## config.mk

```make
export PLATFORM = ihp-sg13g2
export DESIGN_NAME = alu_writeback
export DESIGN_NICKNAME = d
export VERILOG_FILES = /design/src/rtl/alu_writeback.sv
export SDC_FILE = /design/constraint.sdc
export NUM_CORES = 1
export LEC_CHECK = 0
export ABC_AREA = 1
export BUFFER_PORTS_ARGS = -buffer_cell sg13g2_buf_2
export CAP_MARGIN = 20
export CORE_ASPECT_RATIO = 0.5
export CORE_UTILIZATION = 24
export CTS_CLUSTER_DIAMETER = 150
export CTS_CLUSTER_SIZE = 8
export DETAILED_ROUTE_END_ITERATION = 12
export GPL_ROUTABILITY_DRIVEN = 0
export GPL_TIMING_DRIVEN = 0
export PLACE_DENSITY_LB_ADDON = 0.25
export REMOVE_ABC_BUFFERS = 1
export SYNTH_ARGS = -nofsm -noshare
export SYNTH_HDL_FRONTEND = slang
export SYNTH_SLANG_ARGS = --single-unit
```

## constraint.sdc

```tcl
create_clock -name clk -period 1.8 [get_ports clk]
set_input_delay 0.36 -clock clk [delete_from_list [all_inputs] [get_ports clk]]
set_output_delay 0.36 -clock clk [all_outputs]
set_load 0.01 [all_outputs]
```

## src/rtl/alu_writeback.sv

```systemverilog
// ALU writeback stage: buffers register-file writes in a 2-entry FIFO and
// keeps the processor status register up to date.
// The PSR is loaded at accept time so the carry feedback is valid for the
// very next ALU operation, independent of how long the write takes to drain.
module alu_writeback (
    input  logic        clk,
    input  logic        reset,
    input  logic        in_valid,
    output logic        in_ready,
    input  logic [15:0] S,
    input  logic [4:0]  CLFZN,
    input  logic [3:0]  dest,
    input  logic        reg_we,
    input  logic        flag_we,
    output logic        wb_valid,
    input  logic        wb_ready,
    output logic [15:0] wb_data,
    output logic [3:0]  wb_addr,
    output logic [4:0]  psr,
    output logic        carry,
    output logic [15:0] wb_count
);

    localparam int DEPTH = 2;

    // FIFO state
    logic [1:0]  count_q, count_d;
    logic        wr_ptr_q, wr_ptr_d;
    logic        rd_ptr_q, rd_ptr_d;
    logic [15:0] data_q [DEPTH];
    logic [15:0] data_d [DEPTH];
    logic [3:0]  addr_q [DEPTH];
    logic [3:0]  addr_d [DEPTH];

    // Status and retire counter
    logic [4:0]  psr_q, psr_d;
    logic [15:0] wb_count_q, wb_count_d;

    logic accept;
    logic retire;
    logic push;

    // Handshake decode; in_ready depends only on registered occupancy
    always_comb begin
        in_ready = (count_q != 2'd2);
        wb_valid = (count_q != 2'd0);
        accept   = in_valid && in_ready;
        retire   = wb_valid && wb_ready;
        push     = accept && reg_we;
    end

    // Head presentation; zeroed when nothing is pending
    always_comb begin
        wb_data  = wb_valid ? data_q[rd_ptr_q] : 16'h0000;
        wb_addr  = wb_valid ? addr_q[rd_ptr_q] : 4'h0;
        psr      = psr_q;
        carry    = psr_q[4];
        wb_count = wb_count_q;
    end

    // Pointer, occupancy, status and counter next-state
    always_comb begin
        wr_ptr_d   = wr_ptr_q;
        rd_ptr_d   = rd_ptr_q;
        count_d    = count_q;
        psr_d      = psr_q;
        wb_count_d = wb_count_q;
        if (push) begin
            wr_ptr_d = ~wr_ptr_q;
        end
        if (retire) begin
            rd_ptr_d   = ~rd_ptr_q;
            wb_count_d = wb_count_q + 16'd1;
        end
        case ({push, retire})
            2'b10:   count_d = count_q + 2'd1;
            2'b01:   count_d = count_q - 2'd1;
            default: count_d = count_q;
        endcase
        if (accept && flag_we) begin
            psr_d = CLFZN;
        end
    end

    // Control registers; reset overrides any simultaneous accept or retire
    always_ff @(posedge clk) begin
        if (reset) begin
            count_q    <= 2'd0;
            wr_ptr_q   <= 1'b0;
            rd_ptr_q   <= 1'b0;
            psr_q      <= 5'd0;
            wb_count_q <= 16'd0;
        end else begin
            count_q    <= count_d;
            wr_ptr_q   <= wr_ptr_d;
            rd_ptr_q   <= rd_ptr_d;
            psr_q      <= psr_d;
            wb_count_q <= wb_count_d;
        end
    end

    // One storage slot per FIFO entry
    generate
        for (genvar gi = 0; gi < DEPTH; gi++) begin : g_entry
            // Load this slot when the write pointer selects it
            always_comb begin
                data_d[gi] = data_q[gi];
                addr_d[gi] = addr_q[gi];
                if (push && (wr_ptr_q == 1'(gi))) begin
                    data_d[gi] = S;
                    addr_d[gi] = dest;
                end
            end

            // Slot storage, cleared on reset so nothing stale survives
            always_ff @(posedge clk) begin
                if (reset) begin
                    data_q[gi] <= 16'h0000;
                    addr_q[gi] <= 4'h0;
                end else begin
                    data_q[gi] <= data_d[gi];
                    addr_q[gi] <= addr_d[gi];
                end
            end
        end
    endgenerate

endmodule

```

==> metrics, run 1 <==
Min-Delay Path Class input port to flip-flop; P&R area growth vs syn 37.3%; ant diodes 0; Post-Syn Area 0.00559 mm^2; top cell type's share of synthesized area 57.8%; final number of setup-violating endpoints 0; post-DR wirelength/cell 24.0 um; RR Startpoint count_q[1]; area of the multi-input gates 0.00185 mm^2; site row count 28; first-pass detailed-route iteration total 4; Post-Route WL 12900 um; Worst EP required 1.44 ns; # IOs 75; Final Non-Filler Cells 540; Most used DFF post-synth dfrbpq_1; Crit. Startpoint count_q[1]; final worst-path cycle share 92.4%; pwr dens 560 mW/mm^2; Leak 979 nW; VDD IR-drop max 7030 uV; CP Launch Type flip-flop; global-route wire length before repair 20100 um; routed vias/inst 4.99; dpl cell area 0.00682 mm^2; status complete, but fails checks; PortBufs 74; Critical Path AT 1.30 ns; Tot Pwr 4.30 mW; max-fanout violation count 1; Total GRT Usage 5.07%; Final min period 1.66 ns; vias in the first global route 2892; fin. max-slew vios 0; CTS root buffer buf_8; maxcap violations 0; Final Hold Viols 0; Worst Tran Pin Value 0.246 ns; Filler cells 1532; wl on Metal2 7380 um; Die Wd 251 um; grt total ovfl 0; Mean Syn Cell Area 15.6 um^2; initial antenna violation count 0; CTS tree built; Unique masters post-synth 21; # DRC 0; Synth Instances 359; Synth top cells by count 66 x dfrbpq_1, 66 x inv_1, 55 x nand2_1; Max-slew headroom 90.2%; hpwl dp 9840 um; Worst Path Max Fanout 8; Starting Density 24.5%; H-Tree Depth 4; Inserted Clock Buffers 17; layout cell share with drive strength beyond 1 21.1%; drt initial violations 109; dpl cells 510; ANT nets after route 0; HP Start S[8]; Setup TNS Final 0 ns; yosys warns 1; critical path type flip-flop to primary output; Yosys reg bits 66; well-tap cell count 0; Clock Sinks 66; worst skew pair latency 0.29 ns; largest net degree at the start of global routing 17; failing checks fanout limit; Core Footprint 0.0228 mm^2; Metal3 WL 5540 um; Register Area 0.00323 mm^2; chip height 143 um; clock buffer depth 2; WL Metal4 22 um; via count 2692; post-synthesis sequential area ratio 57.8%; CTS clk-pin slew, worst paths 0.03 ns; final setup skew 0.00401 ns; Synth area leaders dfrbpq_1 58%, o21ai_1 7.5%, nand2_1 7.1%, inv_1 6.4%, a221oi_1 5.5%; die area 0.0358 mm^2; Setup crit end kind primary output; Finished Cell Area 0.00767 mm^2; Final nets 559; Max Fclk 0.601 GHz; area leader, netlist dfrbpq_1
[power by group]
group / internal, mW / switching [mW]
clock: 1.35 / 0.572
combinational: 0.106 / 0.187
sequential: 2.06 / 0.0199
total: 3.52 / 0.778
[path summary, 6_finish.rpt]
path,endpoint,slack [ns],depth (start not counted)
worst max-delay path,wb_data[0],0.14,4
worst min-delay path,data_q[1][8],0.24,3
worst max register to register,wb_count[14],0.20,12
worst min register to register,psr[1],0.28,2
[what timing repair did]
| action | in CTS | in global routing |
|---|---|---|
| hold buffers | 0 | 0 |
| setup buffers | 0 | 2 |
| pin swaps | 0 | 3 |
| resized for setup | 5 | 10 |
| setup endpoints to repair | 33 | 41 |
[placed cells by master (no fill, tap or decap), types with 9 or more instances in the layout]
cell / n
a21oi_1: 9
a221oi_1: 21
buf_1: 17
buf_16: 16
buf_2: 87
dfrbpq_1: 66
inv_1: 79
nand2_1: 54
nor2_1: 42
nor3_1: 16
o21ai_1: 46
tiehi: 66
[flip-flops by register name (all words and copies together) (netlist names), named ones only]
name      cells
data_q       32
wb_count     16
addr_q        8
psr           5
count_q       2
rd_ptr_q      1
wr_ptr_q      1
[logic make-up (layout without fill, tap and decap cells)]
group,after synthesis,count (layout),synth area share (%)
compound gates,76,76,14.4
simple gates,129,129,18.4
flops,66,66,57.8
other cells,1,66,0.130
xor+xnor,1,1,0.260
buf+inv,86,202,9.02
[final cells by class]
| cell class | count | share of cell area (%) |
|---|---|---|
| tie cells | 66 | 6.24 |
| inverters | 66 | 4.70 |
| flip-flops and latches | 66 | 42.1 |
| clock buffers | 17 | 9.76 |
| clock inverters | 14 | 0.993 |
| multi-input cells | 206 | 24.1 |
| repair buffers | 105 | 12.1 |
[per-layer routing]
layer	vias up	share of wire [%]	GRT usage, %
Metal4	2	0.17	0
Metal2	1187	57	12.7
Metal1	1493	-	-
Metal5	-	0.023	0
Metal3	10	43	8.06
[critical path, stage by stage (launching register included)]
cell and delay (ns):
dfrbpq_1 0.22, inv_1 0.20, buf_1 0.23, a221oi_1 0.22
buf_2 0.14
[stage by stage]
stage               hold slack (ns)  worst slack (ns)  utilization [%]
floorplan                     0.263             0.281                -
global placement              0.275            -0.477             28.9
detailed placement            0.279            -0.137             29.9
CTS                           0.214         0.0000914             33.6
global route                  0.218          -0.00430             33.6
finish                        0.238             0.137             33.6
No activity file was read; power rests on OpenSTA's default activity.
==> inputs of run 2 (changes only) <==
--- a/config.mk
+++ b/config.mk
@@ -8,6 +8,8 @@
 export ABC_AREA = 1
 export BUFFER_PORTS_ARGS = -buffer_cell sg13g2_buf_2
 export CAP_MARGIN = 20
+export CELL_PAD_IN_SITES_DETAIL_PLACEMENT = 1
+export CELL_PAD_IN_SITES_GLOBAL_PLACEMENT = 2
 export CORE_ASPECT_RATIO = 0.5
 export CORE_UTILIZATION = 24
 export CTS_CLUSTER_DIAMETER = 150
==> run 2 against run 1 <==
The flow still finishes with violations (fanout limit); first-iteration DRC count decreased by 0.92%; sequential power hardly changed; flip-flop and latch count stayed put; worst hold slack lost 0.0021 ns; wire length rose by 2.3%; cell count is 0.37% higher; critical endpoint is now wb_addr[2]; largest power group unchanged.
==> metrics, run 2 (synthesis gave the netlist of run 1 again) <==
max FFs per register 32; maxcap violations 0; die area 0.0358 mm^2; Final Hold Viols 0; Setup crit end kind primary output; switching power 0.771 mW; ANT nets after route 0; Critical Path AT 1.31 ns; Reg power frac 48.4%; drt initial violations 108; final number of setup-violating endpoints 0; CTS tree built; Final nets 561; fin. max-slew vios 0; worst skew pair latency 0.30 ns; status complete, but fails checks; Largest Register data_q; RSZ-0062 raised after global routing false; most frequent cells in the layout 87 x buf_2, 79 x inv_1, 66 x dfrbpq_1, 66 x tiehi, 55 x nand2_1; worst hold path cell count 3; wl on Metal2 7800 um; Worst Path Max Fanout 8; hold buffers post-CTS 0; failing checks fanout limit; Switching Share 18.0%; Min-Delay Path Class input port to flip-flop; largest net degree at the start of global routing 17; hpwl dp 9940 um; layout cell share with drive strength beyond 1 21.2%; clock share of power 44.6%; pwr dens 558 mW/mm^2; Final min period 1.67 ns; Starting Density 24.5%; chip height 143 um; initial antenna violation count 0; # IOs 75; dpl cells 509; flop-to-flop setup slack 0.22 ns; PortBufs 74; CP Launch Type flip-flop; first-pass detailed-route iteration total 4; well-tap cell count 0; Total GRT Usage 5.18%; grt total ovfl 0; # DRC 0; Final Non-Filler Cells 542; via count 2623; max-fanout violation count 1; critical path type flip-flop to primary output; H-Tree Depth 4; P_int 3.52 mW; Comb power frac 6.9%; RR Startpoint count_q[0]; ant diodes 0; final worst-path cycle share 93.0%; site row count 28; Max Fclk 0.598 GHz; Leak 936 nW; Metal3 WL 5410 um; Post-Route WL 13200 um; FF-to-FF End wb_count[14]; VDD IR-drop max 7420 uV; Worst Hold End data_q[1][10]; global-route wire length before repair 20200 um; Die Wd 251 um; routed vias/inst 4.84; HP Start S[10]; post-DR wirelength/cell 24.4 um; Worst Tran Pin Value 0.252 ns; Max-slew headroom 89.9%; clock buffer depth 2; CTS root buffer buf_8; Tot Pwr 4.29 mW; vias in the first global route 2933; Inserted Clock Buffers 17; depth of the most critical reg-to-reg path 12; WL Metal4 41 um; P&R area growth vs syn 37.7%; Clock Sinks 66; CTS clk-pin slew, worst paths 0.03 ns; Worst EP required 1.44 ns; final setup skew 0.00449 ns; Core Footprint 0.0228 mm^2; commonest non-fill, non-tap cell in the layout buf_2
## run 2: repair_timing
| action | 4_1_cts | 5_1_grt |
|---|---|---|
| endpoints found under the hold margin | 0 | 0 |
| pin swaps | 1 | 3 |
| setup endpoints to repair | 33 | 50 |
| setup buffers | 2 | 1 |
| resized for setup | 9 | 9 |
## run 2: how the worst max path moves through the flow
| stage | start | endpoint | cells past startpoint |
|---|---|---|---|
| global route | count_q[1] | wb_addr[2] | 5 |
| CTS | count_q[0] | data_q[0][6] | 12 |
| global placement | count_q[0] | data_q[1][5] | 9 |
| finish | count_q[1] | wb_addr[2] | 5 |
| detailed placement | count_q[0] | data_q[0][6] | 12 |
| floorplan | wb_ready | wb_count[14] | 8 |
## run 2: routing by layer
metal	track usage, %	part of all wire [%]	vias to the layer above
Metal2	13.2	59	1120
Metal5	0	0	-
Metal4	0	0.31	0
Metal3	8.09	41	4
Metal1	-	-	1499
## run 2: area by class of cell
cell class / count / area (um^2)
Multi-Input combinational cell: 206 / 1850
Fill cell: 1676 / 15100
Inverter: 66 / 361
Timing Repair Buffer: 107 / 956
Tie cell: 66 / 479
Clock buffer: 17 / 749
Sequential cell: 66 / 3230
Clock inverter: 14 / 76.2
## run 2: critical path, cell delays in order (launching register included)
cell and delay [ns]:
dfrbpq_1 0.22, inv_1 0.05, buf_1 0.17, buf_2 0.20, a221oi_1 0.23, buf_2 0.15
## run 2: metrics by stage
stage          hold WS [ns]  setup slack [ns]  TNS [ns]  util, %  instance area, um^2
2_1_floorplan         0.263             0.281         0        -                 5920
3_3_place_gp          0.278            -0.554    -19.27     28.9                 6590
3_5_place_dp          0.281            -0.222     -4.64     29.9                 6810
4_1_cts               0.219            0.0105         0     33.6                 7670
5_1_grt               0.214           0.00210         0     33.8                 7700
6_report              0.236             0.127         0     33.8                 7700
## run 2: power groups by stage
stage          logic [mW]  clock network, mW  registers [mW]
2_1_floorplan       0.129                  0            2.11
3_3_place_gp        0.249                  0            2.12
3_5_place_dp        0.295                  0            2.10
4_1_cts             0.299               1.97            2.08
5_1_grt             0.340               2.04            2.08
6_report            0.296               1.92            2.08
==> inputs of run 3 (changes only) <==
--- a/config.mk
+++ b/config.mk
@@ -17,6 +17,7 @@
 export DETAILED_ROUTE_END_ITERATION = 12
 export GPL_ROUTABILITY_DRIVEN = 0
 export GPL_TIMING_DRIVEN = 0
+export MAX_ROUTING_LAYER = Metal4
 export PLACE_DENSITY_LB_ADDON = 0.25
 export REMOVE_ABC_BUFFERS = 1
 export SYNTH_ARGS = -nofsm -noshare
==> run 3 against run 2 <==
The flow still finishes with violations (fanout limit); first-iteration DRC count is 1.9% lower; non-clock buffer count unchanged; worst hold slack barely moved.
==> metrics, run 3 (synthesis gave the netlist of run 1 again) <==
slowest stage delay, CP 0.23 ns; Leak 936 nW; routed vias/inst 4.84; dpl cells 509; most frequent cells in the layout 87 x buf_2, 79 x inv_1, 66 x dfrbpq_1, 66 x tiehi, 55 x nand2_1; Core Footprint 0.0228 mm^2; Crit. Startpoint count_q[1]; die area 0.0358 mm^2; Critical Path AT 1.31 ns; vias in the first global route 2961; Largest Register data_q; Final min period 1.67 ns; pwr dens 557 mW/mm^2; Finished Cell Area 0.00770 mm^2; fin. max-slew vios 0; ant diodes 0; ANT nets after route 0; Crit path max-delay family buffers and inverters; Final Non-Filler Cells 542; status complete, but fails checks; # IOs 75; depth of the most critical reg-to-reg path 12; Worst Tran Pin Value 0.240 ns; Worst EP required 1.44 ns; CTS tree built; worst skew pair latency 0.30 ns; global-route wire length before repair 20300 um; hold buffers post-CTS 0; clock buffer depth 2; Max Fclk 0.600 GHz; final setup skew 0.00393 ns; Total GRT Usage 7.20%; site row count 28; FF-to-FF End wb_count[14]; Min-Delay Path Class input port to flip-flop; final number of setup-violating endpoints 0; hpwl dp 9940 um; VDD IR-drop max 7400 uV; Clock Sinks 66; max FFs per register 32; via count 2625; PortBufs 74; initial antenna violation count 0; RSZ-0062 raised after global routing false; area of the multi-input gates 0.00185 mm^2; Setup crit end wb_addr[2]; most frequent CP cell buf_2; layout cell share with drive strength beyond 1 21.2%; Starting Density 24.5%; Die Wd 251 um; drt initial violations 106; final core utilization 33.8%; crit-path cells inv_1 -> buf_1 -> buf_2 -> a221oi_1 -> buf_2; Setup TNS Final 0 ns; Filler cells 1676; commonest non-fill, non-tap cell in the layout buf_2; Buf/Inv on CP 4; well-tap cell count 0; hold slack 0.236 ns; CTS clk-pin slew, worst paths 0.03 ns; P&R area growth vs syn 37.7%; final worst-path cycle share 92.5%; Final Hold Viols 0; failing checks fanout limit; Worst Path Max Fanout 8; H-Tree Depth 4; Crit-path slowest cell a221oi_1; flop-to-flop setup slack 0.22 ns; max-fanout violation count 1; Inserted Clock Buffers 17; # DRC 0; Setup crit end kind primary output; Post-Route WL 13200 um; instance count on the critical path 5; Final nets 561; Max-slew headroom 90.4%; largest net degree at the start of global routing 17; CP Launch Type flip-flop; Register Area 0.00323 mm^2; first-pass detailed-route iteration total 4; dpl cell area 0.00681 mm^2; maxcap violations 0; chip height 143 um; CTS root buffer buf_8; post-DR wirelength/cell 24.4 um; grt total ovfl 0; RR Startpoint count_q[0]; critical path type flip-flop to primary output
==> run 3: cell counts in the layout (fill, tap and decap cells not counted) <==
Identical to the previous run, type by type.
==> run 3: cell type report <==
cell class	instances	area share, %
Sequential cell	66	42.0
Multi-Input combinational cell	206	24.0
Timing Repair Buffer	107	12.4
Clock buffer	17	9.73
Tie cell	66	6.22
Inverter	66	4.69
Clock inverter	14	0.990
==> run 3: worst register-to-register path, stage delays in order (launching register included) <==
cell	delay, ns
dfrbpq_1	0.23
nor2_2	0.07
nor2b_2	0.07
buf_2	0.14
nand4_1	0.10
buf_2	0.11
nor3_2	0.12
nand4_1	0.13
buf_2	0.12
nor3_2	0.16
and2_1	0.14
nor2_1	0.04
nor2_2	0.04
==> run 3: timing repair <==
item | CTS | global route
endpoints found under the setup margin | 33 | 50
setup buffers | 2 | 1
pin swaps | 1 | 3
cloned | 0 | 0
resized for setup | 9 | 9
hold endpoints to repair | 0 | 0
==> run 3: worst min-delay path by stage <==
stage,end,from,depth (start not counted),slack (ns)
6_report,data_q[1][10],S[10],3,0.24
5_1_grt,data_q[1][10],S[10],3,0.22
4_1_cts,data_q[1][4],S[4],3,0.22
3_5_place_dp,psr[3],psr[3],2,0.28
3_3_place_gp,psr[2],psr[2],2,0.28
2_1_floorplan,flip-flop,rd_ptr_q,1,0.26
==> run 3: power breakdown <==
part           switching (mW)  total [mW]  internal (mW)
logic                   0.188       0.297          0.108
clock network           0.563        1.91           1.35
registers              0.0192        2.08           2.06
==> run 3: through the flow <==
step | power, mW | worst slack, ns
2_1_floorplan | 2.23 | 0.281
3_3_place_gp | 2.37 | -0.554
3_5_place_dp | 2.39 | -0.222
4_1_cts | 4.35 | 0.0105
5_1_grt | 4.46 | 0.00399
6_report | 4.29 | 0.134
==> run 3: per-layer routing <==
layer	wire length [um]	share of wire (%)	track usage, %
Metal4	12	0.091	0
Metal3	5450	41	8.12
Metal5	0	0	-
Metal2	7760	59	13.2
